### config.mk
export PLATFORM = ihp-sg13g2
export DESIGN_NAME = tape_transport_ctrl
export DESIGN_NICKNAME = d
export VERILOG_FILES = /design/src/rtl/tape_transport_ctrl.sv
export SDC_FILE = /design/constraint.sdc
export NUM_CORES = 1
export LEC_CHECK = 0
export ABC_AREA = 0
export BUFFER_PORTS_ARGS = -buffer_cell sg13g2_buf_4
export CORE_MARGIN = 20
export CORE_UTILIZATION = 61
export CTS_CLUSTER_DIAMETER = 200
export DETAILED_ROUTE_END_ITERATION = 8
export GPL_TIMING_DRIVEN = 0
export PLACE_DENSITY = 0.82
export SLEW_MARGIN = 20
export SYNTH_ARGS = -nofsm -noshare
export SYNTH_HDL_FRONTEND = slang
export SYNTH_SLANG_ARGS = --single-unit
### constraint.sdc
create_clock -name clk -period 1.9 [get_ports clk]
set_input_delay 0.19 -clock clk [delete_from_list [all_inputs] [get_ports clk]]
set_output_delay 0.19 -clock clk [all_outputs]
set_load 0.01 [all_outputs]
### src/rtl/tape_transport_ctrl.sv
// tape_transport_ctrl: debounced rec/play/stop buttons drive IDLE/RECORD/PLAY.
// Ports: clk, reset, btn_*, mic_in in; tick, strobes, sample_idx, end_ptr, state, LEDs out.
module tape_transport_ctrl #(
  parameter int CLK_FREQ        = 3375000,
  parameter int SAMPLE_RATE     = 8000,
  parameter int ADDR_W          = 13,
  parameter int DEBOUNCE_CYCLES = 67500,
  parameter int SILENCE_TICKS   = 16000
) (
  input  logic              clk,
  input  logic              reset,
  input  logic              btn_rec,
  input  logic              btn_play,
  input  logic              btn_stop,
  input  logic              mic_in,
  output logic              sample_tick,
  output logic              wr_stb,
  output logic              rd_stb,
  output logic [ADDR_W+2:0] sample_idx,
  output logic              rec_done,
  output logic [ADDR_W+3:0] end_ptr,
  output logic [1:0]        state,
  output logic              rec_led,
  output logic              play_led
);

  localparam int DIVIDER = CLK_FREQ / SAMPLE_RATE;
  localparam int DW = $clog2(DIVIDER);
  localparam int CW = $clog2(DEBOUNCE_CYCLES + 1);
  localparam int SW = $clog2(SILENCE_TICKS + 1);
  localparam int IW = ADDR_W + 3;
  localparam int EW = ADDR_W + 4;

  localparam logic [DW-1:0] DIV_LAST = DW'(DIVIDER - 1);
  localparam logic [CW-1:0] DB_LAST  = CW'(DEBOUNCE_CYCLES - 1);
  localparam logic [SW-1:0] SIL_MAX  = SW'(SILENCE_TICKS);

  localparam logic [1:0] S_IDLE = 2'd0;
  localparam logic [1:0] S_REC  = 2'd1;
  localparam logic [1:0] S_PLAY = 2'd2;

  // bit 0 = rec, bit 1 = play, bit 2 = stop
  logic [2:0]    r_btn_s1;
  logic [2:0]    r_btn_s2;
  logic [2:0]    r_deb;
  logic [2:0]    r_deb_q;
  logic [CW-1:0] r_cnt [3];

  logic          r_mic_s1;
  logic          r_mic_s2;
  logic          r_mic_q;

  logic [1:0]    r_state;
  logic [DW-1:0] r_div;
  logic [SW-1:0] r_sil;
  logic [IW-1:0] r_idx;
  logic [EW-1:0] r_end;
  logic          r_tick;
  logic          r_wr;
  logic          r_rd;
  logic          r_rec_done;
  logic          r_rec_led;
  logic          r_play_led;

  logic [2:0]    w_press;
  logic          w_rec_p;
  logic          w_play_p;
  logic          w_stop_p;
  logic          w_mic_edge;
  logic          w_div_wrap;
  logic [SW-1:0] w_sil_next;
  logic          w_play_last;
  logic [1:0]    w_next;
  logic          w_enter;
  logic          w_run;

  assign w_press    = r_deb & ~r_deb_q;
  assign w_rec_p    = w_press[0];
  assign w_play_p   = w_press[1];
  assign w_stop_p   = w_press[2];
  assign w_mic_edge = r_mic_s2 ^ r_mic_q;
  assign w_div_wrap = (r_div == DIV_LAST);

  // a mic edge wins over a tick landing in the same cycle
  always_comb begin
    w_sil_next = r_sil;
    if (w_mic_edge) w_sil_next = '0;
    else if (r_wr)  w_sil_next = r_sil + SW'(1);
  end

  // end_ptr is nonzero whenever PLAY is entered
  assign w_play_last = r_rd && ({1'b0, r_idx} == (r_end - EW'(1)));

  always_comb begin
    w_next = r_state;
    unique case (r_state)
      S_IDLE: begin
        if (w_stop_p)                 w_next = S_IDLE;
        else if (w_rec_p)             w_next = S_REC;
        else if (w_play_p && r_end != '0)
                                      w_next = S_PLAY;
      end
      S_REC: begin
        if (w_stop_p || w_rec_p ||
            (w_sil_next == SIL_MAX) ||
            (r_wr && (&r_idx)))
          w_next = S_IDLE;
      end
      S_PLAY: begin
        if (w_stop_p || w_play_p || w_play_last)
          w_next = S_IDLE;
      end
      default: w_next = S_IDLE;
    endcase
  end

  assign w_enter = (r_state == S_IDLE) && (w_next != S_IDLE);
  assign w_run   = (r_state != S_IDLE) && (w_next != S_IDLE);

  always_ff @(posedge clk) begin
    if (reset) begin
      r_btn_s1   <= '0;
      r_btn_s2   <= '0;
      r_deb      <= '0;
      r_deb_q    <= '0;
      for (int i = 0; i < 3; i++) r_cnt[i] <= '0;
      r_mic_s1   <= 1'b0;
      r_mic_s2   <= 1'b0;
      r_mic_q    <= 1'b0;
      r_state    <= S_IDLE;
      r_div      <= '0;
      r_sil      <= '0;
      r_idx      <= '0;
      r_end      <= '0;
      r_tick     <= 1'b0;
      r_wr       <= 1'b0;
      r_rd       <= 1'b0;
      r_rec_done <= 1'b0;
      r_rec_led  <= 1'b1;
      r_play_led <= 1'b1;
    end else begin
      r_btn_s1 <= {btn_stop, btn_play, btn_rec};
      r_btn_s2 <= r_btn_s1;
      for (int i = 0; i < 3; i++) begin
        if (r_btn_s2[i] != r_deb[i]) begin
          if (r_cnt[i] == DB_LAST) begin
            r_deb[i] <= r_btn_s2[i];
            r_cnt[i] <= '0;
          end else begin
            r_cnt[i] <= r_cnt[i] + CW'(1);
          end
        end else begin
          r_cnt[i] <= '0;
        end
      end
      r_deb_q <= r_deb;

      r_mic_s1 <= mic_in;
      r_mic_s2 <= r_mic_s1;
      r_mic_q  <= r_mic_s2;

      r_state    <= w_next;
      r_rec_led  <= (w_next != S_REC);
      r_play_led <= (w_next != S_PLAY);
      r_rec_done <= (r_state == S_REC) && (w_next == S_IDLE);

      if (w_run) begin
        r_div  <= w_div_wrap ? '0 : r_div + DW'(1);
        r_tick <= w_div_wrap;
        r_wr   <= w_div_wrap && (r_state == S_REC);
        r_rd   <= w_div_wrap && (r_state == S_PLAY);
        r_sil  <= (r_state == S_REC) ? w_sil_next : '0;
        if (r_tick) r_idx <= r_idx + IW'(1);
      end else begin
        r_div  <= '0;
        r_tick <= 1'b0;
        r_wr   <= 1'b0;
        r_rd   <= 1'b0;
        r_sil  <= '0;
        if (w_enter) r_idx <= '0;
      end

      // a strobe in the exit cycle is still counted
      if ((r_state == S_REC) && (w_next == S_IDLE))
        r_end <= {1'b0, r_idx} + EW'(r_wr);
    end
  end

  assign sample_tick = r_tick;
  assign wr_stb      = r_wr;
  assign rd_stb      = r_rd;
  assign sample_idx  = r_idx;
  assign rec_done    = r_rec_done;
  assign end_ptr     = r_end;
  assign state       = r_state;
  assign rec_led     = r_rec_led;
  assign play_led    = r_play_led;

endmodule

### ihp-sg13g2_excerpts/config.mk
# Some lines of ihp-sg13g2/config.mk
# A value set with ?= is a default, which the design's own settings replace.
export DONT_USE_CELLS += \
sg13g2_lgcp_1 \
sg13g2_sighold \
sg13g2_slgcp_1 \
sg13g2_dfrbp_2
export IO_PLACER_V ?= Metal2
export IO_PLACER_H ?= Metal3
export CORE_MARGIN ?= 17.5
export PLACE_DENSITY ?= 0.65
export MIN_ROUTING_LAYER    ?= Metal2
export MAX_ROUTING_LAYER    ?= Metal5
### ihp-sg13g2_excerpts/tech.lef
# Some lines of ihp-sg13g2/lef/sg13g2_tech.lef
LAYER Metal1
  TYPE ROUTING ;
  DIRECTION HORIZONTAL ;
  PITCH 0.42 ;
  WIDTH 0.16 ;
END Metal1
LAYER Metal2
  TYPE ROUTING ;
  DIRECTION VERTICAL ;
  PITCH 0.48 ;
  WIDTH 0.20 ;
END Metal2
LAYER Metal3
  TYPE ROUTING ;
  DIRECTION HORIZONTAL ;
  PITCH 0.42 ;
  WIDTH 0.20 ;
END Metal3
LAYER Metal4
  TYPE ROUTING ;
  DIRECTION VERTICAL ;
  PITCH 0.48 ;
  WIDTH 0.20 ;
END Metal4
LAYER Metal5
  TYPE ROUTING ;
  DIRECTION HORIZONTAL ;
  PITCH 0.42 ;
  WIDTH 0.20 ;
END Metal5
# Some lines of ihp-sg13g2/lef/sg13g2_stdcell.lef
SITE CoreSite
  CLASS CORE ;
  SIZE 0.48 BY 3.78 ;
END CoreSite
### ihp-sg13g2_excerpts/setRC.tcl
# Some lines of ihp-sg13g2/setRC.tcl
# kohm/um and pF/um, for estimates until the routed wires are extracted.
set_layer_rc -layer Metal2 -resistance 2.53519E-03 -capacitance 1.69121E-04
set_layer_rc -layer Metal3 -resistance 1.54329E-03 -capacitance 1.82832E-04
set_layer_rc -layer Metal4 -resistance 6.31424E-04 -capacitance 1.66454E-04
set_layer_rc -layer Metal5 -resistance 6.84051E-04 -capacitance 8.57431E-05
set_wire_rc -signal -resistance 2.07259E-03 -capacitance 1.73072E-04
set_wire_rc -clock -resistance 2.48603E-03 -capacitance 1.44812E-04
### ihp-sg13g2_excerpts/cells.lib
/* Parts of the Liberty data used for synthesis and timing (excerpt, values as in the source).
   Cells: for some kinds of gate, the type with the most total area after synthesis of run 1. It
   also covers part of the worst setup path after synthesis of run 1. Some of that path's arcs have
   their delay table, with only the index points near the path's slews and loads. Of an arc's
   conditions, only those that set its delay on the path are kept. Everything else is left out. */
/* ihp-sg13g2/lib/sg13g2_stdcell_typ_1p20V_25C.lib */
library (sg13g2_stdcell_typ_1p20V_25C) {
  delay_model : table_lookup;
  capacitive_load_unit (1,pf);
  leakage_power_unit : "1pW";
  time_unit : "1ns";
  voltage_unit : "1V";
  nom_temperature : 25;
  nom_voltage : 1.2;
  operating_conditions (sg13g2_stdcell_typ_1p20V_25C) {
    process : 1;
    temperature : 25;
    voltage : 1.2;
  }
  lu_table_template (TIMING_DELAY_7x7ds1) {
    variable_1 : input_net_transition;
    variable_2 : total_output_net_capacitance;
  }
  cell (sg13g2_a21oi_1) {
    area : 9.072;
    pin (Y) {
      direction : "output";
      function : "!((A1*A2)+B1)";
      max_capacitance : 0.3;
      timing () {
        related_pin : "A2";
        timing_sense : negative_unate;
        timing_type : combinational;
        cell_rise (TIMING_DELAY_7x7ds1) {
          index_1 ("0.0186, 0.0966, 0.174");
          index_2 ("0.001, 0.0234");
          values ( \
            "0.0549455, 0.186451", \
            "0.0831245, 0.219637", \
            "0.100136, 0.247476" \
          );
        }
      }
    }
    pin (A1) {
      direction : "input";
      capacitance : 0.00301392;
      rise_capacitance : 0.00298592;
      fall_capacitance : 0.00304192;
    }
    pin (A2) {
      direction : "input";
      capacitance : 0.00304949;
      rise_capacitance : 0.00309582;
      fall_capacitance : 0.00300316;
    }
    pin (B1) {
      direction : "input";
      capacitance : 0.00287829;
      rise_capacitance : 0.0029488;
      fall_capacitance : 0.00280779;
    }
  }
  cell (sg13g2_and2_1) {
    area : 9.072;
    cell_leakage_power : 137.61;
    pin (X) {
      direction : "output";
      function : "(A*B)";
      max_capacitance : 0.3;
    }
    pin (A) {
      direction : "input";
      capacitance : 0.00254256;
      rise_capacitance : 0.00254437;
      fall_capacitance : 0.00254074;
    }
    pin (B) {
      direction : "input";
      capacitance : 0.00253612;
      rise_capacitance : 0.0025895;
      fall_capacitance : 0.00248274;
    }
  }
  cell (sg13g2_buf_8) {
    area : 23.5872;
    pin (X) {
      direction : "output";
      function : "A";
      max_capacitance : 2.4;
      timing () {
        related_pin : "A";
        timing_sense : positive_unate;
        timing_type : combinational;
        cell_rise (TIMING_DELAY_7x7ds1) {
          index_1 ("0.174, 0.3294");
          index_2 ("0.001, 0.1872, 0.312");
          values ( \
            "0.118276, 0.194256, 0.23788", \
            "0.153844, 0.234287, 0.277558" \
          );
        }
      }
    }
    pin (A) {
      direction : "input";
      capacitance : 0.00856578;
      rise_capacitance : 0.00870885;
      fall_capacitance : 0.00842272;
    }
  }
  cell (sg13g2_dfrbpq_1) {
    area : 48.9888;
    cell_leakage_power : 510.516;
    pin (Q) {
      direction : "output";
      function : "IQ";
      max_capacitance : 0.3;
      timing () {
        related_pin : "CLK";
        timing_sense : non_unate;
        timing_type : rising_edge;
        cell_fall (TIMING_DELAY_7x7ds1) {
          index_1 ("0.0186, 0.0966");
          index_2 ("0.001, 0.0234");
          values ( \
            "0.154285, 0.209118", \
            "0.191894, 0.246853" \
          );
        }
      }
    }
    pin (CLK) {
      direction : "input";
      capacitance : 0.00276968;
      rise_capacitance : 0.00296935;
      fall_capacitance : 0.00253673;
    }
    pin (D) {
      direction : "input";
      capacitance : 0.00141962;
      rise_capacitance : 0.00140953;
      fall_capacitance : 0.00142972;
    }
    pin (RESET_B) {
      direction : "input";
      capacitance : 0.00508666;
      rise_capacitance : 0.00509659;
      fall_capacitance : 0.00507838;
    }
    ff (IQ,IQN) {
      clear : "RESET_B'";
      clocked_on : "CLK";
      next_state : "D";
    }
  }
  cell (sg13g2_mux2_1) {
    area : 18.144;
    pin (X) {
      direction : "output";
      function : "(!S*A0)+(S*A1)";
      max_capacitance : 0.3;
      timing () {
        related_pin : "S";
        timing_sense : positive_unate;
        timing_type : combinational;
        when : "(!A0 * A1)";
        cell_fall (TIMING_DELAY_7x7ds1) {
          index_1 ("0.0186, 0.0966");
          index_2 ("0.001, 0.0234");
          values ( \
            "0.108231, 0.174103", \
            "0.13872, 0.20482" \
          );
        }
      }
    }
    pin (A0) {
      direction : "input";
      capacitance : 0.00278055;
      rise_capacitance : 0.00282301;
      fall_capacitance : 0.00273808;
    }
    pin (A1) {
      direction : "input";
      capacitance : 0.00288461;
      rise_capacitance : 0.0029269;
      fall_capacitance : 0.00284232;
    }
    pin (S) {
      direction : "input";
      capacitance : 0.00505031;
      rise_capacitance : 0.00509659;
      fall_capacitance : 0.00500403;
    }
  }
  cell (sg13g2_nand2_1) {
    area : 7.2576;
    cell_leakage_power : 81.2456;
    pin (Y) {
      direction : "output";
      function : "!(A*B)";
      max_capacitance : 0.3;
    }
    pin (A) {
      direction : "input";
      capacitance : 0.00288593;
      rise_capacitance : 0.00292764;
      fall_capacitance : 0.00284422;
    }
    pin (B) {
      direction : "input";
      capacitance : 0.00297812;
      rise_capacitance : 0.00309603;
      fall_capacitance : 0.0028602;
    }
  }
  cell (sg13g2_nand2b_1) {
    area : 9.072;
    pin (Y) {
      direction : "output";
      function : "!(!A_N*B)";
      max_capacitance : 0.3;
      timing () {
        related_pin : "B";
        timing_sense : negative_unate;
        timing_type : combinational;
        cell_fall (TIMING_DELAY_7x7ds1) {
          index_1 ("0.0186, 0.0966, 0.174");
          index_2 ("0.001, 0.0234");
          values ( \
            "0.0378554, 0.132506", \
            "0.0611691, 0.167966", \
            "0.0754259, 0.198831" \
          );
        }
      }
    }
    pin (A_N) {
      direction : "input";
      capacitance : 0.00224218;
      rise_capacitance : 0.0022721;
      fall_capacitance : 0.00221226;
    }
    pin (B) {
      direction : "input";
      capacitance : 0.00302537;
      rise_capacitance : 0.00314371;
      fall_capacitance : 0.00290704;
    }
  }
  cell (sg13g2_nor2_1) {
    area : 7.2576;
    cell_leakage_power : 82.9235;
    pin (Y) {
      direction : "output";
      function : "!(A+B)";
      max_capacitance : 0.3;
    }
    pin (A) {
      direction : "input";
      capacitance : 0.00304068;
      rise_capacitance : 0.00301218;
      fall_capacitance : 0.00306918;
    }
    pin (B) {
      direction : "input";
      capacitance : 0.00291906;
      rise_capacitance : 0.00299277;
      fall_capacitance : 0.00284534;
    }
  }
  cell (sg13g2_nor4_2) {
    area : 21.7728;
    pin (Y) {
      direction : "output";
      function : "!(A+B+C+D)";
      max_capacitance : 0.6;
      timing () {
        related_pin : "A";
        timing_sense : negative_unate;
        timing_type : combinational;
        cell_rise (TIMING_DELAY_7x7ds1) {
          index_1 ("0.0186, 0.0966");
          index_2 ("0.001, 0.0468");
          values ( \
            "0.111204, 0.386114", \
            "0.13666, 0.41212" \
          );
        }
      }
    }
    pin (A) {
      direction : "input";
      capacitance : 0.00575888;
      rise_capacitance : 0.00569235;
      fall_capacitance : 0.0058254;
    }
    pin (B) {
      direction : "input";
      capacitance : 0.00571716;
      rise_capacitance : 0.00569981;
      fall_capacitance : 0.0057345;
    }
    pin (C) {
      direction : "input";
      capacitance : 0.00567206;
      rise_capacitance : 0.00570015;
      fall_capacitance : 0.00564397;
    }
    pin (D) {
      direction : "input";
      capacitance : 0.00553397;
      rise_capacitance : 0.00571868;
      fall_capacitance : 0.00534926;
    }
  }
  cell (sg13g2_xnor2_1) {
    area : 14.5152;
    cell_leakage_power : 194.767;
    pin (Y) {
      direction : "output";
      function : "!(A^B)";
      max_capacitance : 0.3;
    }
    pin (A) {
      direction : "input";
      capacitance : 0.00562179;
      rise_capacitance : 0.00565498;
      fall_capacitance : 0.0055886;
    }
    pin (B) {
      direction : "input";
      capacitance : 0.00508831;
      rise_capacitance : 0.00510961;
      fall_capacitance : 0.00506701;
    }
  }
}
# Word-level counts from Yosys, hierarchy flattened

Memory sizes are Yosys's and may differ from the RTL's.
Cells that the tools add are included.

$add $sub $neg: 8
Equality and inequality tests: 14
Multiplexer cells: 55
Bitwise logic cells: 14
Reductions and logical operators: 27

Operator list:

| kind                                                                 | count |
|---|---|
| 17-bit two-way mux                                                   | 9 |
| 17-bit by 1-bit adder with 17-bit output, second input constant      | 3 |
| 17-bit == test, second input constant                                | 3 |
| 16-bit two-way mux                                                   | 3 |
| 1-bit two-way mux                                                    | 35 |
| 14-bit two-way mux                                                   | 2 |
| 16-bit by 1-bit adder with 17-bit output                             | 1 |
| 16-bit by 17-bit == test with 1-bit output                           | 1 |
| 17-bit nonzero test                                                  | 1 |
| 17-bit by 1-bit subtractor with 17-bit output, second input constant | 1 |
| 16-bit by 1-bit adder with 16-bit output, second input constant      | 1 |
| 16-bit AND reduction                                                 | 1 |
| 14-bit by 1-bit adder with 14-bit output, second input constant      | 1 |
| 14-bit == test, second input constant                                | 1 |
| 2-bit two-way mux                                                    | 5 |
| 9-bit by 1-bit adder with 9-bit output, second input constant        | 1 |
| 9-bit == test, second input constant                                 | 1 |
| 1-bit bitwise OR                                                     | 9 |
| 1-bit logical AND                                                    | 8 |
| 2-bit AND reduction                                                  | 4 |
| 2-bit case mux with 3 select lines                                   | 1 |
| 2-bit nonzero test                                                   | 3 |
| 3-bit OR reduction                                                   | 2 |
| 1-bit logical OR                                                     | 5 |
| 11 further kinds                                                     | 16 |

Bits in registers: 79
RAM bits: 51
Output and inout bits: 41
Word-level logic and storage cells: 139
Memories: 1

Memories:

| name  | words | width | rd ports | clocked after memory_dff | wr ports | line | RTL |
|---|---|---|---|---|---|---|---|
| r_cnt | 3     | 17    | 3        | 0                        | 3        | 47   | `logic [CW-1:0] r_cnt [3];` |

# Logic depth before layout (Yosys ltp)

Gate-level depths: netlist of run 1.

Depth in word-level cells: 12
Gate-level depth with buffers: 12
Depth with buffers taken out: 8

# Worst setup path before layout of run 1

OpenSTA, ideal clock, no wires.

Kind: register -> register
From: register r_end[0] (netlist: end_ptr[0])
To: register r_idx[13] (netlist: sample_idx[13])
Arrival: 1.524 ns
Data required time: 1.774 ns
Path slack: 0.249 ns
Cell stages (with the launch flop): 13
Path buffers: 4
Cell sequence: dfrbpq_1 -> buf_4 -> nor4_2 -> buf_8 -> and4_1 -> nand2b_1 -> mux2_1 -> nand3b_1 -> buf_4 -> or2_1 -> buf_4 -> mux2_1 -> a21oi_1

Longest elaborated chain between the ends: 10

Ends and longest elaborated chain:

| what                                                                                 | line     | RTL |
|---|---|---|
| start: declaration                                                                   | 57       | `logic [EW-1:0] r_end;` |
| start signal: assignment                                                             | 185      | `r_end <= {1'b0, r_idx} + EW'(r_wr);` |
| 17-bit by 1-bit subtractor with 17-bit output or 17-bit nonzero test (tied branches) | 92, 100  |  |
| 16-bit by 17-bit == test with 1-bit output or 1-bit logical AND (tied branches)      | 92, 100  |  |
| 1-bit logical AND or 2-bit two-way mux (tied branches)                               | 92, 100  |  |
| 1-bit logical OR or 2-bit two-way mux (tied branches)                                | 110, 99  |  |
| 2-bit two-way mux (on tied branches)                                                 | 110, 98  |  |
| 2-bit case mux with 3 select lines (*)                                               | 96       | `unique case (r_state)` |
| 2-bit nonzero test (*)                                                               | 117, 118 |  |
| 1-bit logical AND (on tied branches)                                                 | 118, 117 |  |
| 2-bit inequality test (no line) or 2-bit nonzero test (tied branches)                | n/a      |  |
| 2-bit AND reduction (no line)                                                        | n/a      |  |
| end signal: assignment                                                               | 173      | `if (r_tick) r_idx <= r_idx + IW'(1);` |
| end: declaration                                                                     | 56       | `logic [IW-1:0] r_idx;` |

Mark *: on every way between the ends. The rest lies on a longest branch, timed or not.
A chain may end at the register's enable or synchronous reset.

# Worst setup path in the final report of run 1

From: register r_end[0] (netlist: end_ptr[0])
To: register r_idx[4] (netlist: sample_idx[4])

Same word-level chain as after synthesis.

# Use of the excerpt's cells after synthesis of run 1

Cells by type:

| library cell     | count | area (um^2) |
|---|---|---|
| dfrbpq_1         | 130   | 6368.5 |
| xnor2_1          | 63    | 914.5 |
| nor2_1           | 123   | 892.7 |
| nand2_1          | 60    | 435.5 |
| and2_1           | 33    | 299.4 |
| a21oi_1          | 28    | 254.0 |
| nand2b_1         | 25    | 226.8 |
| buf_8            | 7     | 165.1 |
| mux2_1           | 5     | 90.7 |
| nor4_2           | 4     | 87.1 |
| other types (25) | 376   | 3949.5 |
| all cells        | 854   | 13683.8 |

# Slew, load and delay along the worst setup path after synthesis of run 1

OpenSTA, ideal clock, no wires.

Kind: register -> register
Clock arrival at the launching flip-flop: 0.0000 ns

Arcs:

| library cell | timing arc | edges        | slew at the input (ns) | fanout | load capacitance (pF) | cell delay (ns) | output arrival (ns) |
|---|---|---|---|---|---|---|---|
| dfrbpq_1     | CLK to Q   | rise to fall | 0.0000                 | 2      | 0.0136                | 0.1760          | 0.1760 |
| buf_4        | A to X     | fall to fall | 0.0505                 | 7      | 0.0224                | 0.0927          | 0.2687 |
| nor4_2       | A to Y     | fall to rise | 0.0329                 | 2      | 0.0144                | 0.1963          | 0.4650 |
| buf_8        | A to X     | rise to rise | 0.1851                 | 10     | 0.0281                | 0.1319          | 0.5969 |
| and4_1       | B to X     | rise to rise | 0.0351                 | 2      | 0.0088                | 0.1628          | 0.7597 |
| nand2b_1     | B to Y     | rise to fall | 0.0636                 | 1      | 0.0050                | 0.0695          | 0.8292 |
| mux2_1       | S to X     | fall to rise | 0.0478                 | 2      | 0.0057                | 0.1424          | 0.9716 |
| nand3b_1     | C to Y     | rise to fall | 0.0420                 | 1      | 0.0036                | 0.0834          | 1.0549 |
| buf_4        | A to X     | fall to fall | 0.0619                 | 9      | 0.0246                | 0.0997          | 1.1546 |
| or2_1        | B to X     | fall to fall | 0.0348                 | 1      | 0.0036                | 0.1000          | 1.2547 |
| buf_4        | A to X     | fall to fall | 0.0298                 | 8      | 0.0263                | 0.0854          | 1.3401 |
| mux2_1       | S to X     | fall to fall | 0.0351                 | 1      | 0.0030                | 0.1206          | 1.4607 |
| a21oi_1      | A2 to Y    | fall to rise | 0.0357                 | 1      | 0.0014                | 0.0636          | 1.5242 |

Arrival: 1.5242 ns
Data required time: 1.7737 ns
Path slack: 0.2495 ns

==> results of run 1 <==
-- metal layers --
layer,up-vias,part of all wire,GRT usage,wire length [µm]
Metal3,564,0.39,0.156,12500
Metal1,3548,-,-,-
Metal4,52,0.11,0.00791,3540
Metal2,3395,0.49,0.273,15800
Metal5,-,0.0058,0,187
-- flip-flops by register name (all words and copies together) (netlist names) --
name and count:
r_cnt 51, end_ptr 17, sample_idx 16, r_sil 14, r_div 9, r_btn_s1 3, r_btn_s2 3, r_deb 3
r_deb_q 3, state 2, play_led 1, r_mic_q 1, r_mic_s1 1, r_mic_s2 1, rd_stb 1, rec_done 1
rec_led 1, sample_tick 1, wr_stb 1
-- where the power goes --
| group | switching [W] | internal (W) | total [W] |
|---|---|---|---|
| Clock | 0.00103 | 0.00250 | 0.00352 |
| Sequential | 0.00000321 | 0.00371 | 0.00372 |
| Combinational | 0.0000625 | 0.0000246 | 0.0000872 |
| Total | 0.00109 | 0.00623 | 0.00733 |
-- layout make-up --
class                   count  area share
clock inverters             2    0.000584
inverters                  31     0.00905
tie cells                 130      0.0506
repair buffers            176       0.115
plain buffers              63      0.0390
flip-flops and latches    130       0.342
clock buffers              49      0.0807
multi-input cells         623       0.363
-- repair_timing --
action                                  in CTS  in global routing
setup buffers                               56                 44
hold endpoints to repair                     4                  0
endpoints found under the setup margin      58                 59
pin swaps                                   29                 61
hold buffers                                 4                  0
resized for setup                           63                 85
-- cells in the mapped netlist (all sizes together) --
cell type / count / area share
xor2: 38 / 0.040
dfrbpq: 130 / 0.47
mux2: 5 / 0.0066
nand3: 30 / 0.020
nor2b: 21 / 0.014
nor4: 50 / 0.043
o21ai: 25 / 0.017
and2: 33 / 0.022
a22oi: 11 / 0.0087
a21o: 2 / 0.0019
inv: 31 / 0.012
xnor2: 63 / 0.067
or2: 3 / 0.0020
tiehi: 1 / 0.00053
a221oi: 7 / 0.0074
a21oi: 29 / 0.020
nor3: 37 / 0.030
or4: 4 / 0.0042
nand3b: 5 / 0.0046
nand2: 62 / 0.033
buf: 69 / 0.054
nor2: 126 / 0.068
nand4: 19 / 0.015
and3: 13 / 0.012
nand2b: 25 / 0.017
or3: 6 / 0.0056
and4: 9 / 0.0095
-- critical path: cells and delay by family (launching register included) --
| kind | cells | cell delay (ns) |
|---|---|---|
| buf+inv | 8 | 0.79 |
| simple gates | 5 | 0.65 |
| compound gates | 3 | 0.30 |
| flops | 1 | 0.20 |
-- how the worst min path moves through the flow --
stage | from | endpoint | slack (ns) | depth (start not counted)
CTS | reset | r_sil[0] | 0.20 | 5
detailed placement | r_btn_s1[0] | r_btn_s2[0] | 0.25 | 1
global placement | r_btn_s1[0] | r_btn_s2[0] | 0.25 | 1
global route | reset | r_cnt[2][8] | 0.25 | 4
floorplan | r_btn_s1[0] | r_btn_s2[0] | 0.25 | 1
finish | reset | r_sil[0] | 0.23 | 5
-- cell families after synthesis --
kind of cell	synth area share
AO/OA/AOI/OAI	0.0542
XOR/XNOR	0.107
buffers and inverters	0.0663
flip-flops	0.465
multiplexers	0.00663
other	0.000530
AND/OR/NAND/NOR	0.300
-- stage by stage --
stage	setup TNS [ns]	hold WS, ns	power, W
after CTS	-0.112	0.201	0.00733
final	-1.63	0.226	0.00733
after floorplan	0	0.246	0.00379
after global placement	0	0.248	0.00381
after detailed placement	-29.66	0.250	0.00382
after global routing	-4.61	0.254	0.00749
==> summary.md, run 1 <==
| Metric | Value |
|---|---|
| R2R Path End | sample_idx[4] |
| Fillers | 669 |
| Final Hold Viols | 0 |
| Final nets | 1210 |
| Clock Sinks | 130 |
| Synth warn | 1 |
| Dpl hpwl | roughly 19000 µm |
| Tot GR Track Use | 0.106 |
| FF/Latch Area | between 6000 and 7000 µm² |
| Max_cap viols | 0 |
| Peak supply drop | 0.00669 V |
| Worst R2R Path Depth | 16 |
| Placed cells | about 1100 |
| Share of layout cells above drive strength 1 | 0.207 |
| GRT overflow | 0 |
| Num tapcells | 0 |
| Root buffer cell | buf_8 |
| Startpoint types | register |
| Vias in the first global route | 6826 |
| CP Capture Point | sample_idx[4] |
| R2r setup slk | -0.18 ns |
| Max Slew Vio Count | 0 |
| CTS tree | built |
| CP startpoint | end_ptr[0] |
| Detailed Route Iter0 Violations | approximately 770 |
| Slew headroom | 0.869 |
| N_diodes | 0 |
| Leak Pwr | 344 nW |
| Fin area | 18600 µm² |
| Crit path kind | register to register |
| Failing checks | max-fanout violations, negative setup slack |
| Core area | 21400 µm² |
| CTS Buf Count | 49 |
| Minimum clock period | 2.08 ns |
| Clock transition at path regs | 0.03 ns |
| Layout Utilization | 0.869 |
| Layout Cells excl Fill | 1204 |
| CP max stage cell | nor4_2 |
| Vias/cell | around 6.3 |
| Core Rows | 38 |
| Detailed-route wire length per cell | about 27 µm |
| Critical path peak fanout | 8 |
| H-Tree Depth | 5 |
| Max Clock Freq | 0.482 GHz |
| Die Wd | 190 µm |
| Slack of the critical path | -0.175 ns |
| Vias | around 7600 |
| Input/output buffers | 46 |
| Initial antenna violation count | 0 |
| Die area | between 30000 and 40000 µm² |
| Global placer's final weighted congestion | 0.475 |
| Critical Path AT | 2.31 ns |
| Max clock buf depth | 3 |
| Max Clock Skew | roughly 0.013 ns |
| I/O pin count | 47 |
| Drt first pass iters | 5 |
| Req. time, crit path | 2.14 ns |
| Sequence of cells on the critical path | nor4_2 > buf_2 > buf_16 > buf_1 > and4_1 > nor4_2 > nor3_2 > nand4_1 > buf_4 > buf_16 > o21ai_1 > buf_4 > buf_8 > buf_1 > a22oi_1 > o21ai_1 |
| Syn Inst Count | 854 |
| Initial Utilization | 0.638 |
| Syn-to-layout area delta | 36.2% |
| Crit end category | register |
| Post-Place Cell Area | 15600 µm² |
| Period utilization | 1.09 |
| Pwr/cell area | 393 nW/µm² |
| Slew @ Worst Pin | approximately 0.33 ns |
| # setup viols final | 21 |
| Post-route DRC violation count | 0 |
| Average footprint of a synthesized cell | 16.0 µm² |
| DIE HEIGHT | 190 µm |
| Commonest non-fill, non-tap cell in the layout | tiehi |
| Sequential area share after synthesis | 0.465 |
| RR Startpoint | end_ptr[0] |
| Yosys reg bits | 130 |
| Final WL | 32000 µm |
| Highest-count cells in the layout ignoring fill and taps | 130 x tiehi, 122 x dfrbpq_1, 119 x buf_1, 105 x nor2_1, 63 x xnor2_1 |
| Synth unique cells | 35 |
| Unrepaired setup endpoints after global routing | yes |
| Outcome | finished, violations left |
| First-pass GRT wire length | 44400 µm |
| Dpl ws | -0.788 ns |
| Area occupied by multi-input gates | 6760 µm² |
| Clk Latency, worst-skew pair | 0.38 ns |
| Worst Hold Class | primary input to register |
| Slowest cell delay on critical path | approximately 0.21 ns |
| Synthesized cell area | 13700 µm² |
| Largest net degree at the start of global routing | 17 |
| Max-fanout violation count | 1 |
| Number of nets with antenna violations after routing | 0 |
No activity file was read; power rests on OpenSTA's default activity.
==> inputs of run 2 (changes only) <==
--- a/config.mk
+++ b/config.mk
@@ -9,7 +9,8 @@
 export BUFFER_PORTS_ARGS = -buffer_cell sg13g2_buf_4
 export CORE_MARGIN = 20
 export CORE_UTILIZATION = 61
-export CTS_CLUSTER_DIAMETER = 200
+export CTS_BUF_LIST = sg13g2_buf_16
+export CTS_CLUSTER_DIAMETER = 50
 export DETAILED_ROUTE_END_ITERATION = 8
 export GPL_TIMING_DRIVEN = 0
 export PLACE_DENSITY = 0.82
==> summary.md, run 2 (synthesis results as in run 1) <==
| Metric | Value |
|---|---|
| Syn-to-layout area delta | 38.7% |
| Startpoint types | register |
| Clock transition at path regs | 0.02 ns |
| Critical Path AT | ~2.2 ns |
| Leak Pwr | 348 nW |
| Sequence of cells on the critical path | buf_2 > xor2_1 > nor4_1 > nor4_2 > nor3_2 > nand4_1 > buf_4 > buf_16 > o21ai_1 > buf_4 > buf_8 > a22oi_1 > o21ai_1 |
| Core area | 21400 µm² |
| Die Wd | 190 µm |
| Root buffer cell | buf_16 |
| Net switching power | 0.00134 W |
| Sw frac | 0.153 |
| Input/output buffers | 46 |
| Initial Utilization | 0.638 |
| Num tapcells | 0 |
| Clk Latency, worst-skew pair | 0.29 ns |
| Unrepaired setup endpoints after global routing | yes |
| Core Rows | 38 |
| Max clock buf depth | 3 |
| GRT overflow | 0 |
| Die area | 36000 µm² |
| Placed cells | 1068 |
| DIE HEIGHT | 190 µm |
| Share of layout cells above drive strength 1 | 0.195 |
| Slew @ Worst Pin | 0.355 ns |
| Top reg by flops | r_cnt |
| Peak supply drop | 0.00596 V |
| Detailed-route wire length per cell | 29.7 µm |
| Critical path peak fanout | 8 |
| Vias in the first global route | 7103 |
| Final WL | 35300 µm |
| First-pass GRT wire length | about 48000 µm |
| Global placer's final weighted congestion | between 0.4 and 0.5 |
| Slowest cell delay on critical path | 0.27 ns |
| Crit path kind | register to register |
| Pwr/cell area | 464 nW/µm² |
| Final nets | 1193 |
| Vias | 7813 |
| Period utilization | 1.09 |
| Max-fanout violation count | 1 |
| Failing checks | max-fanout violations, negative setup slack |
| R2r setup slk | -0.17 ns |
| # setup viols final | 29 |
| Layout Cells excl Fill | approximately 1200 |
| Layout Utilization | 0.885 |
| Slack of the critical path | -0.173 ns |
| Outcome | finished, violations left |
| Highest-count cells in the layout ignoring fill and taps | 130 x tiehi, 123 x dfrbpq_1, 114 x buf_1, 109 x nor2_1, 63 x xnor2_1 |
| Part of the power in registers | 0.422 |
| Hold_buf cts | 0 |
| Clock Sinks | 130 |
| Req. time, crit path | just over 2 ns |
| Largest net degree at the start of global routing | 17 |
| Max Clock Skew | about 0.013 ns |
| Max Clock Freq | ~0.48 GHz |
| Minimum clock period | 2.07 ns |
| CP max stage cell | nor4_1 |
| Int Power | 0.00747 W |
| Number of nets with antenna violations after routing | 0 |
| Vias/cell | 6.58 |
| Max FFs per register | 51 |
| Dpl hpwl | 18700 µm |
| CTS tree | built |
| H-Tree Depth | 5 |
| Commonest non-fill, non-tap cell in the layout | tiehi |
| Final Hold Viols | 0 |
| Tot GR Track Use | 0.116 |
| WHS | 0.0500 ns |
| Max Slew Vio Count | 0 |
| Crit end category | register |
| Dpl ws | -0.788 ns |
| Max_cap viols | 0 |
| Worst Hold Class | primary input to register |
| I/O pin count | 47 |
| Comb pwr share | 0.010 |
| Detailed Route Iter0 Violations | a little over 800 |
| Slew headroom | 0.859 |
| Clock power frac | 0.568 |
| CTS Buf Count | 49 |
| Post-route DRC violation count | 0 |
| Drt first pass iters | 5 |
| Initial antenna violation count | 0 |
| N_diodes | 0 |
-- run 2: cell types whose count changed in the layout (fill, tap and decap cells not counted), sizes merged --
cell	change
dlygate4sd3	-4
buf	-13
-- run 2: metal layers --
layer   wire length [µm]  GRT usage  vias up
Metal5               222          0        -
Metal4              5160     0.0134       45
Metal3             12800      0.161      698
Metal2             17100      0.306     3544
Metal1                 -          -     3526
-- run 2: repair_timing --
action | 4_1_cts | 5_1_grt
setup buffers | 52 | 33
setup endpoints to repair | 58 | 61
cloned | 0 | 0
gates resized for setup | 62 | 62
pin swaps | 23 | 58
-- run 2: final timing paths --
check                                endpoint           from  cells after the start
worst max-delay path            sample_idx[7]  sample_idx[5]                     13
worst max register to register  sample_idx[7]  sample_idx[5]                     13
worst min-delay path              r_btn_s1[2]       btn_stop                      2
worst min register to register    r_btn_s2[0]    r_btn_s1[0]                      1
-- run 2: final cells by class --
type	instances	area, µm²
multi-input cells	623	6700
tie cells	130	943
clock inverters	2	10.9
clock buffers	49	2220
plain buffers	63	679
repair buffers	159	1870
fillers	581	2470
inverters	31	169
flip-flops and latches	130	6380
-- run 2: power groups by stage --
stage          registers, W  clock network [W]   logic, W
3_3_place_gp        0.00375                  0  0.0000664
2_1_floorplan       0.00374                  0  0.0000502
4_1_cts             0.00372            0.00500  0.0000729
5_1_grt             0.00372            0.00516  0.0000945
3_5_place_dp        0.00375                  0  0.0000716
6_report            0.00372            0.00501  0.0000849
-- run 2: per-stage QoR --
step | area (µm²) | setup TNS, ns | power (W)
2_1_floorplan | 14600 | 0 | 0.00379
3_3_place_gp | 15300 | 0 | 0.00381
3_5_place_dp | 15600 | -29.66 | 0.00382
4_1_cts | 18500 | -0.102 | 0.00879
5_1_grt | 19000 | -6.08 | 0.00898
6_report | 19000 | -2.12 | 0.00881
-- run 2: worst max-delay path: cells and delay by family, from the launching register on --
family | cells | cell delay, ns
flops | 1 | 0.20
buf+inv | 5 | 0.55
xor+xnor | 1 | 0.18
simple gates | 4 | 0.64
compound gates | 3 | 0.35
==> inputs of run 3 (changes only) <==
--- a/config.mk
+++ b/config.mk
@@ -7,13 +7,15 @@
 export LEC_CHECK = 0
 export ABC_AREA = 0
 export BUFFER_PORTS_ARGS = -buffer_cell sg13g2_buf_4
+export CELL_PAD_IN_SITES_DETAIL_PLACEMENT = 1
+export CELL_PAD_IN_SITES_GLOBAL_PLACEMENT = 1
 export CORE_MARGIN = 20
-export CORE_UTILIZATION = 61
+export CORE_UTILIZATION = 49
 export CTS_BUF_LIST = sg13g2_buf_16
 export CTS_CLUSTER_DIAMETER = 50
 export DETAILED_ROUTE_END_ITERATION = 8
 export GPL_TIMING_DRIVEN = 0
-export PLACE_DENSITY = 0.82
+export PLACE_DENSITY_LB_ADDON = 0.1
 export SLEW_MARGIN = 20
 export SYNTH_ARGS = -nofsm -noshare
 export SYNTH_HDL_FRONTEND = slang
==> summary.md, run 3 (synthesis results as in run 1) <==
| Metric | Value |
|---|---|
| Outcome | finished, violations left |
| Failing checks | max-fanout violations, negative setup slack |
| Commonest non-fill, non-tap cell in the layout | tiehi |
| N_diodes | 0 |
| Startpoint types | register |
| Detailed Route Iter0 Violations | 414 |
| Sequence of cells on the critical path | buf_2 > buf_4 > xnor2_1 > nand3_1 > a21o_1 > nand3_1 > nand4_1 > buf_4 > buf_16 > o21ai_1 > buf_4 > buf_1 > a21oi_2 > and2_1 |
| Final WL | 34500 µm |
| Largest net degree at the start of global routing | 17 |
| Post-Place Cell Area | between 15000 and 20000 µm² |
| Worst Hold Class | primary input to register |
| Slew headroom | 0.854 |
| Slew @ Worst Pin | 0.367 ns |
| Max Clock Skew | roughly 0.014 ns |
| I/O pin count | 47 |
| Post-route DRC violation count | 0 |
| Leak Pwr | 524 nW |
| Initial Utilization | 0.505 |
| Detailed-route wire length per cell | 29.5 µm |
| Req. time, crit path | 2.08 ns |
| Core Rows | 43 |
| Number of nets with antenna violations after routing | 0 |
| Tot GR Track Use | 0.0999 |
| Max FFs per register | 51 |
| Num tapcells | 0 |
| Slack of the critical path | -0.157 ns |
| Highest-count cells in the layout ignoring fill and taps | 130 x tiehi, 122 x nor2_1, 121 x dfrbpq_1, 102 x buf_1, 67 x buf_4 |
| Peak supply drop | 0.00675 V |
| Critical Path AT | roughly 2.2 ns |
| Root buffer cell | buf_16 |
| Minimum clock period | 2.06 ns |
| Unrepaired setup endpoints after global routing | yes |
| CP dominant cell by count | buf_4 |
| H-Tree Depth | 5 |
| Final Hold Viols | 0 |
| Vias in the first global route | 7153 |
| Max-fanout violation count | 1 |
| CP max stage cell | xnor2_1 |
| Final nets | 1178 |
| CTS Buf Count | 49 |
| Drt first pass iters | 5 |
| Slowest cell delay on critical path | 0.21 ns |
| Max_cap viols | 0 |
| First-pass GRT wire length | 49100 µm |
| Max Slew Vio Count | 0 |
| CTS tree | built |
| Die area | 42900 µm² |
| Clk Latency, worst-skew pair | 0.29 ns |
| Routed length on Metal2 | 18000 µm |
| Vias/cell | 6.22 |
| Crit end category | register |
| Core area | 27100 µm² |
| Input/output buffers | 46 |
| Die Wd | 207 µm |
| Crit path kind | register to register |
| Max Clock Freq | 0.486 GHz |
| DIE HEIGHT | 207 µm |
| Fin area | 18800 µm² |
| Layout Utilization | 0.696 |
| GRT overflow | 0 |
| Period utilization | 1.08 |
| Syn-to-layout area delta | 37.7% |
| Critical path peak fanout | 8 |
| Clock transition at path regs | 0.02 ns |
| # setup viols final | 27 |
| Vias | 7284 |
| Initial antenna violation count | 0 |
| Global placer's final weighted congestion | 0.491 |
| Share of layout cells above drive strength 1 | 0.186 |
| Clock Sinks | 130 |
| Routed wl Metal3 | 13700 µm |
| Hold_buf cts | 0 |
| Top reg by flops | r_cnt |
| Dpl hpwl | 21800 µm |
| Layout Cells excl Fill | 1172 |
| Routed Metal4 length | 2810 µm |
| Placed cells | between 1000 and 1500 |
| Pwr/cell area | 467 nW/µm² |
| Max clock buf depth | 3 |
==> run 3: changes by cell type in the layout (fill, tap and decap cells not counted), sizes merged <==
cell,delta
buf,-15
==> run 3: layout make-up <==
type	count	area, µm²
inverters	31	169
tie cells	130	943
clock buffers	49	2220
clock inverters	2	10.9
plain buffers	64	722
fillers	1695	8230
repair buffers	143	1730
multi-input cells	623	6660
flip-flops and latches	130	6380
==> run 3: worst max-delay path, delay by kind of cell, from the launching register on <==
family	cells	cell delay, ns
xor gates and xnor gates	1	0.21
and+or+nand+nor	4	0.50
DFF	1	0.20
buffers and inverters	6	0.68
AOI/OAI and AO/OA	3	0.35
==> run 3: worst paths after layout <==
| path | from | end | slack (ns) | depth (start not counted) |
|---|---|---|---|---|
| setup / recovery | sample_idx[7] | sample_tick | -0.16 | 14 |
| hold / removal | btn_rec | r_btn_s1[0] | 0.06 | 2 |
| setup reg to reg | sample_idx[7] | sample_tick | -0.16 | 14 |
| hold reg to reg | r_mic_s1 | r_mic_s2 | 0.26 | 1 |
==> run 3: what timing repair did <==
action                                  CTS  global route
setup buffers                            31            30
resized for setup                        70            47
pin swaps                                27            38
endpoints found under the setup margin   60            56
==> run 3: layer usage <==
layer   share of wire  GRT usage  vias to the layer above
Metal4          0.081    0.00272                       20
Metal2           0.52      0.260                     3383
Metal3           0.40      0.150                      377
Metal1              -          -                     3504
Metal5         0.0025          0                        -
==> run 3: power by group <==
part | internal, W | switching (W) | total [W]
sequential | 0.00372 | 0.00000305 | 0.00372
combinational | 0.0000202 | 0.0000608 | 0.0000811
clock | 0.00373 | 0.00126 | 0.00499
==> run 3: per-stage QoR <==
stage	setup TNS (ns)	setup WS, ns	hold slack [ns]	total power [W]
final	-2.76	-0.157	0.0571	0.00880
after global placement	0	0.000716	0.251	0.00381
after floorplan	0	0.249	0.246	0.00379
after CTS	-1.03	-0.0887	0.0347	0.00880
after global routing	-4.77	-0.211	0.0210	0.00898
after detailed placement	-34.00	-0.856	0.251	0.00382
